**src/rtl/fifo_uart_tx_pkg.sv**
```systemverilog
// Shared state encoding and line levels for the FIFO-draining UART transmitter.
// The PARITY state is only reachable when UART_TX_PARITY_EN is defined.
package uart_tx_pkg;

  typedef enum logic [2:0] {
    IDLE,
    START,
    DATA,
    PARITY,
    STOP
  } state_t;

  localparam logic START_BIT  = 1'b0;
  localparam logic STOP_BIT   = 1'b1;
  localparam logic IDLE_LEVEL = 1'b1;

endpackage

```
**src/rtl/fifo_uart_tx_parity_calc.sv**
```systemverilog
// Parity bit generator for the UART frame: even parity when par_typ=0, odd when 1.
// Only built when UART_TX_PARITY_EN is defined.
`ifdef UART_TX_PARITY_EN
module uart_parity_calc #(
  parameter int unsigned DATA_WIDTH = 8
) (
  input  logic [DATA_WIDTH-1:0] data,
  input  logic                  par_typ,
  output logic                  parity
);

  always_comb parity = (^data) ^ par_typ;

endmodule
`endif

```
**src/rtl/fifo_uart_tx.sv**
```systemverilog
// Drains an async FIFO read port and serialises each word as a UART frame (LSB first).
// Define UART_TX_PARITY_EN to build the optional parity bit; otherwise PAR_EN/PAR_TYP are ignored.
module fifo_uart_tx
  import uart_tx_pkg::*;
#(
  parameter int unsigned DATA_WIDTH = 8,
  parameter int unsigned BIT_CYCLES = 1
) (
  input  logic                  CLK,
  input  logic                  RST,
  input  logic [DATA_WIDTH-1:0] RDATA,
  input  logic                  REMPTY,
  input  logic                  PAR_EN,
  input  logic                  PAR_TYP,
  output logic                  RINC,
  output logic                  TX_OUT,
  output logic                  BUSY
);

  localparam int unsigned BW = $clog2(DATA_WIDTH + 1);
  localparam int unsigned CW = $clog2(BIT_CYCLES + 1);
  localparam logic [BW-1:0] BIT_LAST = BW'(DATA_WIDTH - 1);
  localparam logic [CW-1:0] CYC_LAST = CW'(BIT_CYCLES - 1);

  state_t                state;
  logic [DATA_WIDTH-1:0] shift;
  logic [BW-1:0]         bit_cnt;
  logic [CW-1:0]         cyc_cnt;
  logic                  bit_done;
  logic                  take;

  always_comb begin
    bit_done = (cyc_cnt == CYC_LAST);
    // REMPTY is only looked at in IDLE and on the last STOP cycle.
    take     = !REMPTY && ((state == IDLE) || ((state == STOP) && bit_done));
  end

`ifdef UART_TX_PARITY_EN
  logic par_bit;
  logic par_en_q;
  logic par_bit_q;

  uart_parity_calc #(.DATA_WIDTH(DATA_WIDTH)) u_parity (
    .data    (RDATA),
    .par_typ (PAR_TYP),
    .parity  (par_bit)
  );
`else
  logic unused_par;
  always_comb unused_par = ^{PAR_EN, PAR_TYP};
`endif

  always_ff @(posedge CLK) begin
    if (!RST) begin
      state   <= IDLE;
      TX_OUT  <= IDLE_LEVEL;
      BUSY    <= 1'b0;
      RINC    <= 1'b0;
      shift   <= '0;
      bit_cnt <= '0;
      cyc_cnt <= '0;
`ifdef UART_TX_PARITY_EN
      par_en_q  <= 1'b0;
      par_bit_q <= 1'b0;
`endif
    end else begin
      RINC    <= 1'b0;
      cyc_cnt <= bit_done ? '0 : cyc_cnt + 1'b1;
      case (state)
        IDLE: cyc_cnt <= '0;
        START: begin
          if (bit_done) begin
            state   <= DATA;
            TX_OUT  <= shift[0];
            shift   <= shift >> 1;
            bit_cnt <= '0;
          end
        end
        DATA: begin
          if (bit_done) begin
            if (bit_cnt == BIT_LAST) begin
`ifdef UART_TX_PARITY_EN
              if (par_en_q) begin
                state  <= PARITY;
                TX_OUT <= par_bit_q;
              end else begin
                state  <= STOP;
                TX_OUT <= STOP_BIT;
              end
`else
              state  <= STOP;
              TX_OUT <= STOP_BIT;
`endif
            end else begin
              TX_OUT  <= shift[0];
              shift   <= shift >> 1;
              bit_cnt <= bit_cnt + 1'b1;
            end
          end
        end
`ifdef UART_TX_PARITY_EN
        PARITY: begin
          if (bit_done) begin
            state  <= STOP;
            TX_OUT <= STOP_BIT;
          end
        end
`endif
        STOP: begin
          if (bit_done) begin
            state  <= IDLE;
            TX_OUT <= IDLE_LEVEL;
            BUSY   <= 1'b0;
          end
        end
        default: begin
          state  <= IDLE;
          TX_OUT <= IDLE_LEVEL;
          BUSY   <= 1'b0;
        end
      endcase

      // Capture overrides the IDLE/STOP updates above, giving back-to-back frames.
      if (take) begin
        state   <= START;
        TX_OUT  <= START_BIT;
        BUSY    <= 1'b1;
        RINC    <= 1'b1;
        shift   <= RDATA;
        cyc_cnt <= '0;
`ifdef UART_TX_PARITY_EN
        par_en_q  <= PAR_EN;
        par_bit_q <= par_bit;
`endif
      end
    end
  end

endmodule

```
**config.mk**
```make
export PLATFORM = asap7
export DESIGN_NAME = fifo_uart_tx
export DESIGN_NICKNAME = d
export VERILOG_FILES = /design/src/rtl/fifo_uart_tx_pkg.sv /design/src/rtl/fifo_uart_tx_parity_calc.sv /design/src/rtl/fifo_uart_tx.sv
export SDC_FILE = /design/constraint.sdc
export NUM_CORES = 1
export LEC_CHECK = 0
export ABC_AREA = 1
export BUFFER_PORTS_ARGS = -buffer_cell BUFx2_ASAP7_75t_R
export CORE_AREA = 1 1 6.9 7.1
export CORNER = TC
export DETAILED_ROUTE_END_ITERATION = 6
export DIE_AREA = 0 0 7.9 8.1
export PLACE_DENSITY = 0.76
export SLEW_MARGIN = 5
export SYNTH_ARGS = -nofsm -noshare
export SYNTH_HDL_FRONTEND = slang
export SYNTH_SLANG_ARGS = --single-unit
```
**constraint.sdc**
```tcl
# times in ps, capacitances in fF
create_clock -name CLK -period 772 [get_ports CLK]
set_clock_uncertainty 5 [all_clocks]
set_input_delay 154.4 -clock CLK [delete_from_list [all_inputs] [get_ports CLK]]
set_output_delay 154.4 -clock CLK [all_outputs]
set_load 2 [all_outputs]
```
==> out/qor.yml, run 1 <==
timing:
  finalSetupTns_ps: 0
  relSlewSlack: 0.554
  worstMarginPinSlew_ps: 143
  period_minus_slack_ps: 314
  setup_viol: 0
  final_hold_viol_count: 0
  fmax_ghz: 3.19
  drv_slew: 0
  rsz0062_at_grt: "false"
  min_period_over_period: 0.406
clocking:
  insertion_delay_ps: 48
  cts_tree: "done"
  cts_inserted_buffers: 3
  clockRootBuffer: "BUFx2"
  htreeDepth: 1
  clkSinkCount: 19
  postCtsSetupBuffers: 0
  clk_pin_slew_ps: 34
  clk_path_buf_depth: 2
  cts_hold_buffers: 0
  ctsResizeCount: 0
global_route:
  track_usage: 0.0599
  grt_pass1_wl_um: 487
  gr-total-overflow: 0
  grt_start_max_net_pins: 13
  grt_pass1_vias: 1203
yosys:
  synth_nets: 168
  netlist_area_um2: 18.4
  syn_inst: 155
  ys_ff_latch: 19
  yosysUniqueCellTypes: 24
  ys_warn_count: 1
  yosysSeqAreaShare: 0.301
  synth_area_per_cell_um2: 0.119
critical_path:
  crit_required_ps: 803
  criticalPathCategory: "in2reg"
  critPathMaxFanout: 12
  arrival_ps: 344
  endpoint_kind: "flop"
  cp-start-kind: "primary input"
power:
  pwr-share-comb: 0.260
  power_density_nw_per_um2: 3410
  leakage_uw: 0.0161
  vdd_drop_max_mv: 1.68
  internal-power_uw: 47.5
  clkPwrFrac: 0.271
  power.share.sequential: 0.469
  p_switching_uw: 22.8
  switching_share: 0.324
floorplan:
  io_pins: 16
  core_area_um2: 34.6
  die_w_um: 7.90
  placementRows: 22
  start_util: 0.531
  design.die.area_um2: 64.0
  die_h_um: 8.10
cells_and_area:
  regArea_um2: 5.54
  areaGrowthSynthToFinish_pct: 12.2
  diodes: 0
  drive_above_1_share: 0.232
  multi_input_area_um2: 11.1
  final_common_cell: "INVx1"
  fill_cells: 188
  final_nets: 182
  layout_common_cells: "INVx1, NOR2x1, DFFHQNx1, NAND2x1, AOI21x1"
  final_cells: 212
drt:
  wl_per_cell_um: 1.26
  m2_length_um: 107
  m4_length_um: 13
  vias_per_cell: 5.55
  vias: 1176
  firstDrtPassIters: 2
  drt_iter0_markers: 11
  drc: 0
  ant_nets: 0
  routed_wl_um: 267
  m3_length_um: 132
job:
  drv_cap: 0
placement:
  io_buffer_count: 13
  hpwl_um: 216
  dp_cells: 208
  globalplace.congestion: 0.480
run_status:
  status: "completed"
worst_hold_path:
  min_path_type: "reg2reg"
## synth_stat cells, drive strengths merged
master	count	area share
OR4	1	0.0056
NAND3	2	0.017
INV	29	0.073
TIELO	1	0.0024
NAND2	22	0.11
NOR2	26	0.14
OAI21	15	0.095
AOI211	2	0.019
OA21	1	0.0056
BUF	4	0.022
AO21	4	0.019
AOI21	19	0.12
XNOR2	1	0.0087
AO22	1	0.0079
DFFHQN	19	0.30
AND2	7	0.040
AND4	1	0.0056
## power by group through the flow
stage | sequential [µW] | combinational (µW) | clock [µW]
global route | 33.1 | 19.4 | 20.2
CTS | 33.0 | 18.4 | 19.5
detailed placement | 34.3 | 18.4 | 0
global placement | 34.2 | 18.2 | 0
finish | 33.0 | 18.3 | 19.1
floorplan | 33.8 | 16.8 | 0
## cell type report
type                       instances  area share
inverter                          29      0.0650
sequential                        19       0.269
clock buffer                       4      0.0205
tie                                1     0.00212
tap                               44      0.0622
multi-input combinational        102       0.536
timing repair buffer              13      0.0459
## routing by layer
layer  global-route usage  part of all wire
M6                      0                 0
M5                 0.0290             0.049
M2                  0.134              0.40
M7                      0                 0
M4                 0.0155             0.049
M3                  0.116              0.49
## per-stage QoR
stage                     worst slack [ps]  power (µW)  hold WS [ps]  utilization  area (µm²)
after floorplan                        464        50.6          53.3            -        18.4
after CTS                              460        70.9          55.3        0.596        20.6
after global placement                 404        52.4          55.6        0.583        20.2
after global routing                   451        72.6          58.5        0.596        20.6
after detailed placement               403        52.6          56.1        0.583        20.2
final                                  458        70.3          55.0        0.596        20.6
## worst max-delay path: stages
cell	delay (ps)
BUFx2	18
INVx1	13
NAND2x2	23
NOR2x2	33
AOI21x1	55
NOR2x1	30
NOR2x2	14
## final timing paths
path,from,slack (ps),cells after the start,end
max reg2reg,state[1],477,6,shift[6]
min,bit_cnt[3],55,1,bit_cnt[3]
max,REMPTY,458,7,shift[6]
min reg2reg,bit_cnt[3],55,1,bit_cnt[3]
## sequential cells by signal, indices dropped and copies added, names as in the netlist
name     flops
state        3
TX_OUT       1
shift        8
RINC         1
cyc_cnt      1
bit_cnt      4
BUSY         1
## kinds of logic (layout without fill, tap and decap cells)
logic type,count (synthesis),after routing,share of synthesized area
AND/OR/NAND/NOR,59,59,0.325
XOR/XNOR,1,1,0.00872
AO/OA/AOI/OAI,42,42,0.267
flip-flops,19,19,0.301
other,1,1,0.00238
buffers and inverters,33,46,0.0952
Power figures use the tool's default switching activity.
==> inputs of run 2 (changes only) <==
==> constraint.sdc (replaced) <==
# times in ps, capacitances in fF
create_clock -name CLK -period 320 [get_ports CLK]
set_clock_uncertainty 5 [all_clocks]
set_input_delay 64 -clock CLK [delete_from_list [all_inputs] [get_ports CLK]]
set_output_delay 64 -clock CLK [all_outputs]
set_load 2 [all_outputs]
==> run 2 against run 1 <==
  * Cell count is 0.94% higher
  * Count of clock-buffer cells in the layout unchanged
  * Global-route usage grew 0.080 points
  * Total power grew to 2.7 times the previous value
  * Non-clock buffer count up 2
  * Utilization is 1.2 points higher
  * Largest cell class unchanged
  * Clock power rose to 3.4 times the previous value
  * Via count down 1.5%
  * Critical endpoint is now shift[1]
  * Sequential share of layout area fell by 0.52 points
  * Critical path depth is the same
==> out/qor.yml, run 2 (synthesis results as in run 1) <==
floorplan:
  design.die.area_um2: 64.0  # unchanged
  die_w_um: 7.90  # unchanged
  core_area_um2: 34.6  # unchanged
  placementRows: 22  # unchanged
  io_pins: 16  # unchanged
  die_h_um: 8.10  # unchanged
  start_util: 0.531  # unchanged
clocking:
  ctsResizeCount: 0  # unchanged
  cts_hold_buffers: 0  # unchanged
  clk_pin_slew_ps: 39  # was 34 ps
  postCtsSetupBuffers: 0  # unchanged
  cts_inserted_buffers: 3  # unchanged
  clkSinkCount: 19  # unchanged
  htreeDepth: 1  # unchanged
  insertion_delay_ps: 49  # was 48 ps
  clk_path_buf_depth: 2  # unchanged
  clockRootBuffer: "BUFx2"  # unchanged
  cts_tree: "done"  # unchanged
placement:
  globalplace.congestion: 0.485  # was 0.480
  io_buffer_count: 13  # unchanged
  hpwl_um: 225  # was 216 µm
  placed_cell_area_um2: 20.4  # was 20.2 µm²
critical_path:
  crit_required_ps: 353  # was 803 ps
  endpoint_kind: "flop"  # unchanged
  criticalPathCategory: "reg2reg"  # was in2reg
  cp-start-kind: "flop"  # was primary input
  arrival_ps: 318  # was 344 ps
  rrSetupSlack_ps: 35  # was 477 ps
  critPathMaxFanout: 7  # was 12
cells_and_area:
  drive_above_1_share: 0.241  # was 0.232
  reg_top3: "shift: 8 flops, bit_cnt: 4 flops, state: 3 flops"  # unchanged
  regArea_um2: 5.54  # unchanged
  final_nets: 184  # was 182
  areaGrowthSynthToFinish_pct: 14.4  # was 12.2%
  largest_register_ffs: 8  # unchanged
  multi_input_area_um2: 11.1  # unchanged
  final_common_cell: "INVx1"  # unchanged
  post-route-util: 0.607  # was 0.596
  design_area_um2: 21.0  # was 20.6 µm²
  layout_common_cells: "INVx1, NOR2x1, DFFHQNx1, NAND2x1, AOI21x1"  # unchanged
  diodes: 0  # unchanged
  regMostFlops: "shift"  # unchanged
  fill_cells: 192  # was 188
global_route:
  grt.m2_usage: 0.133  # was 0.134
  grtUsagem3: 0.119  # was 0.116
  track_usage: 0.0607  # was 0.0599
  busiest_layer: "M2"  # unchanged
  grt_pass1_wl_um: 499  # was 487 µm
  m4_usage: 0.0182  # was 0.0155
  grt_start_max_net_pins: 13  # unchanged
  gr-total-overflow: 0  # unchanged
  grt_pass1_vias: 1246  # was 1203
timing:
  setup_viol: 0  # unchanged
  final_hold_viol_count: 0  # unchanged
  fmax_ghz: 3.51
  period_minus_slack_ps: 285
  rsz0062_at_grt: "false"  # unchanged
  finalSetupTns_ps: 0  # unchanged
  drv_slew: 0  # unchanged
  worstMarginPinSlew_ps: 91.2  # was 143 ps
  min_period_over_period: 0.891
  relSlewSlack: 0.715  # was 0.554
drt:
  drc: 0  # unchanged
  wl_per_cell_um: 1.28  # was 1.26 µm
  ant_nets: 0  # unchanged
  drt_iter0_markers: 28  # was 11
  vias_per_cell: 5.41  # was 5.55
  routed_wl_um: 274  # was 267 µm
  vias: 1158  # was 1176
  firstDrtPassIters: 2  # unchanged
run_status:
  status: "completed"  # unchanged
power:
  vdd_drop_max_mv: 7.64  # was 1.68 mV
  power_uw: 190  # was 70.3 µW
  power_density_nw_per_um2: 9030  # was 3410 nW/µm²
  leakage_uw: 0.0167  # was 0.0161 µW
worst_hold_path:
  min_path_type: "in2reg"  # was reg2reg
job:
  drv_cap: 0  # unchanged
run 2: path summary, 6_finish.rpt:
check             startpoint    endpoint  depth (start not counted)
setup / recovery    state[1]    shift[1]                          7
hold / removal      RDATA[7]    shift[7]                          2
setup reg to reg    state[1]    shift[1]                          7
hold reg to reg   bit_cnt[3]  bit_cnt[3]                          1
run 2: metal layers:
metal / vias to the layer above / wire length, µm
M1: 510 / -
M2: 610 / 110
M3: 26 / 137
M4: 12 / 14
M5: 0 / 12
M6: 0 / 0
M7: - / 0
run 2: power breakdown:
group | switching (µW) | leakage (µW) | internal [µW]
combinational | 28.5 | 0.0115 | 16.6
clock | 24.8 | 0.000921 | 40.6
sequential | 3.73 | 0.00425 | 75.8
total | 57.0 | 0.0167 | 133
run 2: layout make-up:
type,instances,share of cell area
multi-input combinational,102,0.525
clock buffer,4,0.0312
inverter,29,0.0638
sequential,19,0.263
tie,1,0.00208
timing repair buffer,15,0.0534
tap,44,0.0610
run 2: worst max-delay path, cell delays in order, from the launching register on:
cell and delay, ps:
DFFHQNx1 89, NAND2x2 30, NOR2x2 26, INVx4 15, OAI21x1 18, AOI21x1 46
NOR2x1 30, NOR2x2 13
run 2: per-stage QoR:
step	instances	worst slack, ps	hold slack (ps)
after detailed placement	210	33.3	55.7
final	214	34.8	24.8
after global placement	210	39.6	54.6
after floorplan	155	58.1	53.3
after CTS	214	32.6	23.9
after global routing	214	20.3	21.0
